`config.mk`:
```
export PLATFORM = ihp-sg13g2
export DESIGN_NAME = rom_arbiter
export DESIGN_NICKNAME = d
export VERILOG_FILES = /design/src/rtl/rom_arbiter.sv
export SDC_FILE = /design/constraint.sdc
export NUM_CORES = 1
export LEC_CHECK = 0
export BUFFER_PORTS_ARGS = -buffer_cell sg13g2_buf_4
export CAP_MARGIN = 20
export CORE_AREA = 22 22 112 115
export DETAILED_ROUTE_END_ITERATION = 10
export DIE_AREA = 0 0 134 137
export PLACE_DENSITY = 0.84
export SLEW_MARGIN = 20
export SYNTH_ARGS = -nofsm -noshare
export SYNTH_HDL_FRONTEND = slang
export SYNTH_SLANG_ARGS = --single-unit
```
`constraint.sdc`:
```
create_clock -name clock -period 1.7 [get_ports clock]
set_input_delay 0.17 -clock clock [delete_from_list [all_inputs] [get_ports clock]]
set_output_delay 0.17 -clock clock [all_outputs]
set_load 0.1 [all_outputs]
```
`src/rtl/rom_arbiter.sv`:
```
// Round-robin arbiter granting two requesters single-word reads from a ROM.
// One transaction is outstanding at a time; out-of-range addresses get an error response.
module rom_arbiter #(
    parameter int ROM_DEPTH = 256
) (
    input  logic        clock,
    input  logic        reset,
    input  logic        req0_valid,
    input  logic [15:0] req0_address,
    output logic        req0_ready,
    input  logic        req1_valid,
    input  logic [15:0] req1_address,
    output logic        req1_ready,
    output logic [1:0]  rsp_valid,
    input  logic [1:0]  rsp_ready,
    output logic [15:0] rsp_data,
    output logic        rsp_error,
    output logic        rom_read_enable,
    output logic [15:0] rom_address,
    input  logic [15:0] rom_read_data
);

    typedef enum logic [1:0] {IDLE, READ, LATCH, RESP} state_e;

    // A 17-bit bound keeps the range check valid for any depth up to 65536.
    localparam logic [16:0] DEPTH_BOUND = 17'(ROM_DEPTH);

    state_e      state_q, state_d;
    logic        ptr_q, ptr_d;
    logic        id_q, id_d;
    logic [15:0] addr_q, addr_d;
    logic [15:0] data_q, data_d;
    logic        error_q, error_d;

    logic        grant_valid;
    logic        grant_id;
    logic [15:0] grant_addr;

    // NOTE: every signal gets a default first so no path through the case infers a latch.
    always_comb begin
        state_d         = state_q;
        ptr_d           = ptr_q;
        id_d            = id_q;
        addr_d          = addr_q;
        data_d          = data_q;
        error_d         = error_q;
        grant_valid     = 1'b0;
        grant_id        = 1'b0;
        grant_addr      = req0_address;
        req0_ready      = 1'b0;
        req1_ready      = 1'b0;
        rom_read_enable = 1'b0;
        rsp_valid       = 2'b00;

        case (state_q)
            IDLE: begin
                if (req0_valid && req1_valid) begin
                    grant_valid = 1'b1;
                    grant_id    = ptr_q;
                end else if (req0_valid || req1_valid) begin
                    grant_valid = 1'b1;
                    grant_id    = req1_valid;
                end
                grant_addr = grant_id ? req1_address : req0_address;

                // Nothing is accepted while reset is held low.
                if (grant_valid && reset) begin
                    req0_ready = ~grant_id;
                    req1_ready = grant_id;
                    ptr_d      = ~grant_id;
                    id_d       = grant_id;
                    addr_d     = grant_addr;
                    if ({1'b0, grant_addr} < DEPTH_BOUND) begin
                        state_d = READ;
                    end else begin
                        data_d  = 16'h0000;
                        error_d = 1'b1;
                        state_d = RESP;
                    end
                end
            end
            READ: begin
                rom_read_enable = 1'b1;
                state_d         = LATCH;
            end
            LATCH: begin
                data_d  = rom_read_data;
                error_d = 1'b0;
                state_d = RESP;
            end
            RESP: begin
                rsp_valid = id_q ? 2'b10 : 2'b01;
                if (rsp_ready[id_q]) begin
                    state_d = IDLE;
                end
            end
            default: state_d = IDLE;
        endcase
    end

    // NOTE: state updates use non-blocking assignments; reset is synchronous and active-low.
    always_ff @(posedge clock) begin
        if (!reset) begin
            state_q <= IDLE;
            ptr_q   <= 1'b0;
            id_q    <= 1'b0;
            addr_q  <= 16'h0000;
            data_q  <= 16'h0000;
            error_q <= 1'b0;
        end else begin
            state_q <= state_d;
            ptr_q   <= ptr_d;
            id_q    <= id_d;
            addr_q  <= addr_d;
            data_q  <= data_d;
            error_q <= error_d;
        end
    end

    assign rom_address = addr_q;
    assign rsp_data    = data_q;
    assign rsp_error   = error_q;

endmodule

```
==> results of run 1 <==
## worst paths after layout
path                                startpoint                            to  slack (ns)  cells after the start
setup / recovery       state_q[1]$_SDFFE_PN0P_                    req1_ready        0.37                      4
hold / removal                           reset            ptr_q$_SDFFE_PN0P_        0.11                      3
setup reg to reg       state_q[0]$_SDFFE_PN0P_     rsp_data[13]$_SDFFE_PN0P_        0.53                      7
hold reg to reg   rom_address[15]$_SDFFE_PN0P_  rom_address[15]$_SDFFE_PN0P_        0.30                      2
## through the flow
stage,setup slack [ns],hold slack [ns]
6_report,0.366,0.108
5_1_grt,0.238,0.0922
4_1_cts,0.359,0.103
3_5_place_dp,0.535,0.287
3_3_place_gp,0.562,0.283
2_1_floorplan,0.279,0.305
## area by class of cell
cell class / instances / area (um^2) / area share (%)
Multi-Input combinational cell: 186 / 1780 / 31.8
Tie cell: 37 / 269 / 4.79
Sequential cell: 37 / 1810 / 32.3
Inverter: 11 / 61.7 / 1.10
Clock buffer: 9 / 131 / 2.33
Timing Repair Buffer: 121 / 1540 / 27.4
Clock inverter: 3 / 16.3 / 0.291
## layout by cell type, fill, tap and decap left out, drive strengths merged
cell / Yosys / routed
a21o: 2 / 2
a21oi: 19 / 19
a221oi: 2 / 2
and2: 35 / 35
and3: 16 / 16
buf: 22 / 130
dfrbpq: 37 / 37
inv: 11 / 14
mux2: 1 / 1
nand2: 4 / 4
nand2b: 1 / 1
nand3: 24 / 24
nand3b: 3 / 3
nor2: 12 / 12
nor2b: 3 / 3
nor3: 16 / 16
nor4: 5 / 5
o21ai: 42 / 42
or2: 1 / 1
tiehi: 1 / 37
## per-layer routing
| layer | part of all wire [%] | track usage (%) | vias up |
|---|---|---|---|
| Metal3 | 44 | 11.5 | 32 |
| Metal4 | 1.2 | 0 | 6 |
| Metal5 | 1.4 | 0 | - |
| Metal1 | - | - | 1175 |
| Metal2 | 53 | 18.3 | 946 |
## power by group through the flow
stage	combinational (mW)	clock (mW)	sequential [mW]
floorplan	0.187	0	1.48
global placement	0.547	0	1.30
detailed placement	0.554	0	1.30
CTS	0.556	0.418	1.29
global route	0.588	0.452	1.29
finish	0.553	0.401	1.29
## critical path: cells and delay by family, from the launching register on
family	cells	cell delay [ns]
AND/OR/NAND/NOR	2	0.46
buffers and inverters	2	0.24
flip-flops	1	0.23
## kinds of logic after synthesis
group,Yosys count,share of synthesized area (%)
AND/OR/NAND/NOR,120,29.6
buffers and inverters,33,7.72
multiplexers,1,0.465
other,1,0.186
AO/OA/AOI/OAI,65,15.6
flip-flops,37,46.4
## state kept, by name (all words and copies together) (netlist names)
register,cells
rom_address,16
rsp_data,16
state_q,2
id_q,1
ptr_q,1
rsp_error,1
==> key figures, run 1 <==
Run status
  – Outcome: finished, final reports clean

Power and ir drop
  – Comb power frac: roughly 25%
  – Worst vdd ir: about 2200 uV
  – Sequential cell fraction of total power: a little under three fifths
  – Tot Pwr: 2.24 mW
  – Clock network power share: between 15 and 20%
  – PwrDens: between 300 and 400 nW/um^2
  – Leakage: approximately 200 nW
  – Sw Share: between 20% and 30%
  – Sw Pwr: between 500 and 600 uW
  – Internal power: approximately 1.6 mW

Logic synthesis
  – FF+latch count, synth: 37
  – Sequential-to-total area share from yosys stat: a little under half
  – Yosys warning count: 1
  – Count leader, synth: o21ai_1
  – Netlist cell types: 27
  – Syn Area/Cell: about 15 um^2
  – Top cell type's share of synthesized area: between 40% and 50%
  – Synthesized area: roughly 4000 um^2
  – Ys flop type: dfrbpq_1
  – Synth top cells by count: 42 x o21ai_1, 37 x dfrbpq_1, 35 x and2_1
  – Post-Synthesis Cells: 257
  – Top cells by area, synth: dfrbpq_1 46%, o21ai_1 9.8%, and2_1 8.1%, nand3_1 5.6%, and3_1 5.2%
  – Cell accounting for the most synthesized area: dfrbpq_1

GRT
  – Gr ovfl total: 0
  – Overall Global Routing Usage: around 7.3%
  – Largest net degree at the start of global routing: 9
  – Initial antenna violation count: 0
  – First-pass GRT wire length: about 15 mm
  – Vias in the first global route: ~2200

Routing
  – Drt initial violations: about 140
  – Final WL: roughly 9.5 mm
  – Post-route DRC: 0
  – Via/cell ratio: ~5.3
  – Metal4 WL: 112 um
  – Antenna Nets Post-Route: 0
  – First drt pass iteration count: 4
  – Via count: around 2200
  – Metal3 wire len: between 4 and 5 mm
  – Metal2 wire length: 5.03 mm
  – Post-DR wirelength/cell: around 24 um

Clocking
  – Hold Buf Count CTS: 0
  – Clock transition at path regs: 0.04 ns
  – Clock Path Buffers: 2
  – H-tree levels: 3
  – Num CTS Buffers: 9
  – Root buffer cell: buf_4
  – Post-CTS setup buffer count: 0
  – Worst-Skew Late Latency: between 0.2 and 0.25 ns
  – Clock sink count: 37
  – CTS tree: done
  – Post-CTS Resized: 0

Die
  – Initial Util: 47.9%
  – Die H: between 100 and 150 um
  – Horiz. Die Dim: ~130 um
  – Placeable Area: between 8000 and 9000 um^2
  – I/O pin count: a little over 90
  – Tapcell count: 0
  – Rows: 24
  – Die ar.: between 15000 and 20000 um^2

STA
  – Fmax achieved: ~0.75 GHz
  – Slew HR: just under 90%
  – Fin crit period: approximately 1.3 ns
  – RSZ-0062 raised after global routing: false
  – Clock skew: ~0.0037 ns
  – Setup TNS: 0 ns
  – Setup-failing EPs final: 0
  – Slew Limit Fails: 0
  – Final hold vios: 0
  – Fin crit share: between 70% and 80%
  – Worst-Margin Slew: roughly 0.32 ns
  – Max-fanout violation count: 0

Layout
  – Final non-filler cell total: slightly above 400
  – # nets final: around 460
  – Fill cells: between 400 and 500
  – Share of cells above drive strength 1: 25.7%
  – Diode count: 0
  – Post-route cell area: ~5600 um^2
  – Area growth syn-to-layout: 43.7%
  – Fin util: 68.9%

Critical path
  – Crit-path slowest cell: nor4_2
  – Worst-path fanout max: 6
  – Crit path required time: between 1.5 and 2 ns
  – CP max stage delay: roughly 0.32 ns
  – Setup CP Type: reg -> out
  – Crit. End Element: output pin
  – Crit path DAT: between 1 and 1.5 ns
  – Worst path cell trace: nor4_2 -> nand2_1 -> inv_1 -> buf_4
  – Startpoint Class: register

Hold path
  – Worst min-delay path class: in -> reg

Placed design
  – Cell Area, Placed: 5460 um^2
  – Gp weighted congestion: between 0.5 and 0.6
  – PortBufs: a little over 90
  – DP HPWL: roughly 8 mm
  – Placed insts: 392

Flow run
  – Max cap viols: 0
No activity file was read; power rests on OpenSTA's default activity.
==> run 2: changes to the inputs <==
CORE_AREA = 22 22 116 119   (was 22 22 112 115)
DIE_AREA = 0 0 138 141   (was 0 0 134 137)
PLACE_DENSITY = 0.81   (was 0.84)
clock period = 1.1 ns   (was 1.7 ns; I/O delays follow)
==> run 2 against run 1 <==
- clock power is 52% higher
- via count is 1.9% lower
- core utilization fell by 4.0 points
- first-iteration DRC count fell by 21%
- register-to-register slack lost 0.42 ns
- flip-flop and latch count is the same
- critical endpoint is now rom_read_enable
- largest cell class unchanged
==> key figures, run 2 (synthesis results as in run 1) <==
Run status
  – Outcome: finished, final reports clean (unchanged)

Clocking
  – Hold Buf Count CTS: 0 (unchanged)
  – Clock transition at path regs: 0.04 ns (about the same)
  – Clock Path Buffers: 2 (unchanged)
  – CTS tree: done (unchanged)
  – Num CTS Buffers: 9 (unchanged)
  – H-tree levels: 3 (unchanged)
  – Worst-Skew Late Latency: 0.22 ns (was 0.23 ns)
  – Root buffer cell: buf_4 (unchanged)
  – Clock sink count: 37 (unchanged)

GRT
  – Vias in the first global route: 2223 (was 2246)
  – Largest net degree at the start of global routing: 9 (unchanged)
  – Initial antenna violation count: 0 (unchanged)
  – First-pass GRT wire length: 14.6 mm (was 14.7 mm)
  – Overall Global Routing Usage: 6.78% (was 7.28%)
  – Gr ovfl total: 0 (unchanged)

Routing
  – Via count: 2117 (was 2159)
  – First drt pass iteration count: 4 (unchanged)
  – Final WL: 9.54 mm (was 9.50 mm)
  – Post-DR wirelength/cell: 23.3 um (was 23.5 um)
  – Via/cell ratio: 5.16 (was 5.34)
  – Post-route DRC: 0 (unchanged)
  – Drt initial violations: 111 (was 141)
  – Antenna Nets Post-Route: 0 (unchanged)

STA
  – Slew HR: 91.7% (was 87.1%)
  – Setup-failing EPs final: 0 (unchanged)
  – Slew Limit Fails: 0 (unchanged)
  – Fmax achieved: 0.967 GHz
  – Fin crit period: 1.03 ns
  – RSZ-0062 raised after global routing: false (unchanged)
  – Fin crit share: between 90% and 100%
  – Hold WS: 0.0840 ns (was 0.108 ns)
  – Worst-Margin Slew: 0.208 ns (was 0.323 ns)
  – Max-fanout violation count: 0 (unchanged)
  – Clock skew: 0.00346 ns (was 0.00370 ns)
  – Final hold vios: 0 (unchanged)
  – Setup TNS: 0 ns (unchanged)

Layout
  – Fill cells: 467 (was 407)
  – Commonest cells after routing, fill and taps aside: 100 x buf_4, 42 x o21ai_1, 37 x tiehi, 35 x dfrbpq_1, 34 x and2_1 (was 100 x buf_4, 42 x o21ai_1, 37 x dfrbpq_1, 37 x tiehi, 35 x and2_1)
  – Multi-input gate area: 1810 um^2 (was 1780 um^2)
  – Diode count: 0 (unchanged)
  – Area growth syn-to-layout: 47.0% (was 43.7%)
  – Share of cells above drive strength 1: 29.5% (was 25.7%)
  – Most common cell after layout, fill and taps aside: buf_4 (unchanged)
  – Post-route cell area: 5740 um^2 (was 5610 um^2)
  – # nets final: 463 (was 457)
  – Register area: 1820 um^2 (was 1810 um^2)
  – Fin util: 64.9% (was 68.9%)

Placed design
  – Cell Area, Placed: 5510 um^2 (was 5460 um^2)
  – DP HPWL: 8.11 mm (was 7.96 mm)
  – PortBufs: 91 (unchanged)
  – Gp weighted congestion: 0.579 (was 0.578)

Die
  – Horiz. Die Dim: 138 um (was 134 um)
  – Rows: 25 (was 24)
  – I/O pin count: 92 (unchanged)
  – Initial Util: 44.1% (was 47.9%)
  – Die ar.: 19500 um^2 (was 18400 um^2)
  – Placeable Area: 8850 um^2 (was 8140 um^2)
  – Tapcell count: 0 (unchanged)
  – Die H: 141 um (was 137 um)

Power and ir drop
  – Internal power: 2.57 mW (was 1.65 mW)
  – Comb power frac: 25.3% (was 24.7%)
  – Sw Share: 26.2% (was 26.5%)
  – Sequential cell fraction of total power: 57.2% (was 57.4%)
  – Leakage: 233 nW (was 198 nW)
  – PwrDens: 607 nW/um^2 (was 399 nW/um^2)
  – Clock network power share: 17.5% (was 17.9%)
  – Sw Pwr: 914 uW (was 595 uW)
  – Worst vdd ir: 4890 uV (was 2200 uV)

Critical path
  – RR Startpoint: ptr_q$_SDFFE_PN0P_ (was state_q[0]$_SDFFE_PN0P_)
  – Startpoint Class: register (unchanged)
  – Crit. End Element: output pin (unchanged)
  – CP top delay family: buffers and inverters (was simple AND/OR/NAND/NOR gates)
  – Bufs and invs on worst path: 3 (was 2)
  – Worst path cell trace: buf_2 -> buf_4 -> nor2b_2 -> buf_8 (was nor4_2 -> nand2_1 -> inv_1 -> buf_4)
  – Setup CP Type: reg -> out (unchanged)
  – CP max stage delay: 0.23 ns (was 0.32 ns)
  – RR Endpoint: rsp_data[5]$_SDFFE_PN0P_ (was rsp_data[13]$_SDFFE_PN0P_)
  – Crit-path slowest cell: dfrbpq_2 (was nor4_2)
  – Crit path required time: 0.99 ns (was 1.53 ns)
  – R2r setup slk: 0.11 ns (was 0.53 ns)
  – Worst-path fanout max: 8 (was 6)
  – Crit path DAT: 0.92 ns (was 1.16 ns)
  – Worst r2r path cells: 5 (was 7)

Flow run
  – Max cap viols: 0 (unchanged)

Hold path
  – Worst min-delay path class: in -> reg (unchanged)
  – Worst hold start: reset (unchanged)
  – Sink of the worst hold path: ptr_q$_SDFFE_PN0P_ (unchanged)
  – Worst Hold Depth: 3 (unchanged)
[run 2: through the flow]
step	setup WS (ns)	total power, mW	instances
floorplan	0.0190	2.58	293
global placement	0.0382	2.86	395
detailed placement	0.0119	2.88	395
CTS	0.0128	3.50	407
global route	0.00792	3.61	410
finish	0.0663	3.48	410
[run 2: final cells by class]
type                            count  share of cell area (%)
Clock buffer                        9                    2.28
Clock inverter                      3                   0.285
Inverter                           11                    1.11
Multi-Input combinational cell    186                    31.5
Sequential cell                    37                    31.6
Tie cell                           37                    4.68
Timing Repair Buffer              127                    28.5
[run 2: worst max path at each step]
| stage | startpoint | to | cells after the start |
|---|---|---|---|
| global placement | req0_address[10] | rsp_data[7]$_SDFFE_PN0P_ | 6 |
| floorplan | state_q[0]$_SDFFE_PN0P_ | ptr_q$_SDFFE_PN0P_ | 5 |
| finish | state_q[0]$_SDFFE_PN0P_ | rom_read_enable | 4 |
| CTS | state_q[0]$_SDFFE_PN0P_ | req0_ready | 5 |
| detailed placement | ptr_q$_SDFFE_PN0P_ | rsp_data[5]$_SDFFE_PN0P_ | 5 |
| global route | state_q[1]$_SDFFE_PN0P_ | req1_ready | 4 |
[run 2: worst reg2reg max path, stage by stage, from the launching register on]
cell and delay (ns):
dfrbpq_1 0.19, nand2b_2 0.14, a221oi_1 0.18, a21o_2 0.16
buf_4 0.14, o21ai_1 0.07
[run 2: power groups by stage]
| stage | clock network (mW) | logic (mW) | registers (mW) |
|---|---|---|---|
| floorplan | 0 | 0.292 | 2.29 |
| global placement | 0 | 0.854 | 2.01 |
| detailed placement | 0 | 0.865 | 2.01 |
| CTS | 0.632 | 0.878 | 1.99 |
| global route | 0.681 | 0.935 | 2.00 |
| finish | 0.611 | 0.882 | 1.99 |
[run 2: what timing repair did]
item / in CTS / in global routing
setup endpoints to repair: 7 / 14
gates resized for setup: 9 / 5
gates cloned: 0 / 0
setup buffers: 0 / 3
hold endpoints to repair: 0 / 0
pin swaps: 0 / 3
[run 2: layer usage]
layer	up-vias	part of all wire, %	wire, um	global-route usage [%]
Metal1	1185	-	-	-
Metal5	-	0	0	0
Metal4	0	1.3	126	0
Metal2	899	55	5230	17.3
Metal3	33	44	4190	10.7
==> run 3: changes to the inputs <==
==> constraint.sdc (replaced) <==
create_clock -name clock -period 1.1 [get_ports clock]
set_input_delay 0.22 -clock clock [delete_from_list [all_inputs] [get_ports clock]]
set_output_delay 0.22 -clock clock [all_outputs]
set_load 0.1 [all_outputs]
==> run 3 against run 2 <==
- critical endpoint is now req1_ready
- die area unchanged
- flip-flop and latch count unchanged
- register-to-register slack lost 0.05 ns
- worst setup slack got worse by 0.094 ns
- clock power rose by 1%
- non-clock buffer count grew 18
- via count up 7.0%
- the flow now finishes with violations (setup timing)
- global-route usage up 0.42 points
- cell count up 4.4%
- combinational power grew 6.6%
- clock-buffer cell count did not move
- core utilization increased by 2.9 points
==> key figures, run 3 (synthesis results as in run 1) <==
Critical path
  – Startpoint Class: register (unchanged)
  – Crit. End Element: output pin (unchanged)
  – Crit path required time: 0.88 ns (was 0.99 ns)
  – Crit path DAT: 0.91 ns (was 0.92 ns)
  – Origin of the worst setup path: state_q[1]$_SDFFE_PN0P_ (was state_q[0]$_SDFFE_PN0P_)
  – Worst-path fanout max: 5 (was 8)
  – Setup CP Type: reg -> out (unchanged)
  – RR Startpoint: ptr_q$_SDFFE_PN0P_ (unchanged)

Routing
  – Antenna Nets Post-Route: 0 (unchanged)
  – First drt pass iteration count: 4 (unchanged)
  – Via/cell ratio: 5.29 (was 5.16)
  – Via count: 2266 (was 2117)
  – Post-DR wirelength/cell: 23.8 um (was 23.3 um)
  – Metal4 WL: 287 um (was 126 um)
  – Post-route DRC: 0 (unchanged)
  – Metal3 wire len: 4.59 mm (was 4.19 mm)
  – Metal2 wire length: 5.31 mm (was 5.23 mm)
  – Drt initial violations: 159 (was 111)
  – Highest metal used: Metal4 (unchanged)
  – Final WL: 10.2 mm (was 9.54 mm)

Die
  – Die H: 141 um (unchanged)
  – Initial Util: 44.1% (unchanged)
  – Tapcell count: 0 (unchanged)
  – I/O pin count: 92 (unchanged)
  – Rows: 25 (unchanged)
  – Placeable Area: 8850 um^2 (unchanged)
  – Horiz. Die Dim: 138 um (unchanged)
  – Die ar.: 19500 um^2 (unchanged)

Power and ir drop
  – Worst vdd ir: 5140 uV (was 4890 uV)
  – PwrDens: 592 nW/um^2 (was 607 nW/um^2)
  – Tot Pwr: 3.55 mW (was 3.48 mW)
  – Leakage: 222 nW (was 233 nW)

Placed design
  – PortBufs: 91 (unchanged)
  – Gp weighted congestion: 0.579 (about the same)
  – Dpl ws: -0.0488 ns (was 0.0119 ns)
  – DP HPWL: 8.36 mm (was 8.11 mm)

STA
  – Fin crit share: 102% (was 94.0%)
  – Setup TNS: -0.0275 ns (was 0 ns)
  – Fin crit period: 1.13 ns (was 1.03 ns)
  – Clock skew: 0.00332 ns (was 0.00346 ns)
  – Final hold vios: 0 (unchanged)
  – Worst-Margin Slew: 0.182 ns (was 0.208 ns)
  – Max-fanout violation count: 0 (unchanged)
  – Hold WS: 0.225 ns (was 0.0840 ns)
  – RSZ-0062 raised after global routing: true (was false)
  – Slew HR: 92.7% (was 91.7%)
  – Slew Limit Fails: 0 (unchanged)
  – Fmax achieved: 0.887 GHz (was 0.967 GHz)
  – Setup-failing EPs final: 1 (was 0)
  – Worst setup margin: -0.0275 ns (was 0.0663 ns)

Layout
  – Diode count: 0 (unchanged)
  – Commonest cells after routing, fill and taps aside: 99 x buf_4, 42 x o21ai_1, 39 x buf_1, 37 x tiehi, 35 x dfrbpq_1 (was 100 x buf_4, 42 x o21ai_1, 37 x tiehi, 35 x dfrbpq_1, 34 x and2_1)
  – Area growth syn-to-layout: 53.6% (was 47.0%)
  – Fill cells: 458 (was 467)
  – Share of cells above drive strength 1: 30.6% (was 29.5%)
  – Most common cell after layout, fill and taps aside: buf_4 (unchanged)
  – # nets final: 481 (was 463)

Clocking
  – Clock Path Buffers: 2 (unchanged)
  – Worst-Skew Late Latency: 0.22 ns (about the same)
  – Clock transition at path regs: 0.04 ns (about the same)
  – Num CTS Buffers: 9 (unchanged)
  – Root buffer cell: buf_4 (unchanged)
  – Clock sink count: 37 (unchanged)
  – CTS tree: done (unchanged)
  – H-tree levels: 3 (unchanged)

GRT
  – First-pass GRT wire length: 15.4 mm (was 14.6 mm)
  – Vias in the first global route: 2356 (was 2223)
  – Overall Global Routing Usage: 7.20% (was 6.78%)
  – Gr ovfl total: 0 (unchanged)
  – Initial antenna violation count: 0 (unchanged)
  – Largest net degree at the start of global routing: 9 (unchanged)

Run status
  – Outcome: finished with violations (was finished, final reports clean)
  – Failing checks: setup timing

Hold path
  – Worst hold start: req0_address[10] (was reset)
  – Worst min-delay path class: in -> reg (unchanged)

Flow run
  – Max cap viols: 0 (unchanged)
run 3: changes by cell type in the layout (fill, tap and decap cells not counted), moves of 2 or more:
| cell | previous run | this run |
|---|---|---|
| buf_1 | 29 | 39 |
| buf_2 | 4 | 8 |
| buf_8 | 3 | 7 |
| inv_2 | 2 | 0 |
run 3: worst paths after layout:
kind                             endpoint  slack (ns)  cells after the start
max                            req1_ready       -0.03                      4
min          rom_address[10]$_SDFFE_PN0P_        0.22                      3
max reg2reg      rsp_data[2]$_SDFFE_PN0P_        0.06                      6
min reg2reg   rom_address[9]$_SDFFE_PN0P_        0.30                      2
run 3: through the flow:
stage	cell area, um^2	std cells	util, %
after global placement	5620	406	63.5
after CTS	5870	426	66.4
after detailed placement	5620	406	63.5
final	5990	428	67.8
after floorplan	4190	293	-
after global routing	5990	428	67.8
run 3: what timing repair did:
action,in CTS,in global routing
cloned,0,0
resized for setup,7,21
setup buffers,9,4
pin swaps,4,7
hold buffers,0,0
setup endpoints to repair,4,37
run 3: metal layers:
layer / global-route usage, % / up-vias
Metal1: - / 1226
Metal2: 18.7 / 994
Metal3: 11.1 / 46
Metal4: 0.0490 / 0
Metal5: 0 / -
run 3: cell type report:
type                            count  area, um^2  area share (%)
Multi-Input combinational cell    186        1810            30.2
Tie cell                           37         269            4.48
Timing Repair Buffer              145        1870            31.2
Sequential cell                    37        1820            30.3
Clock buffer                        9         131            2.18
Clock inverter                      3        16.3           0.272
Inverter                           11        78.0            1.30
run 3: worst max-delay path, cell delays in order, from the launching register on:
cell and delay, ns:
dfrbpq_2 0.21, nor4_2 0.19, nand2_2 0.15, inv_8 0.05, buf_16 0.08
run 3: power breakdown:
part	switching (mW)	internal (mW)
registers	0.0458	1.95
clock network	0.309	0.308
logic	0.585	0.355
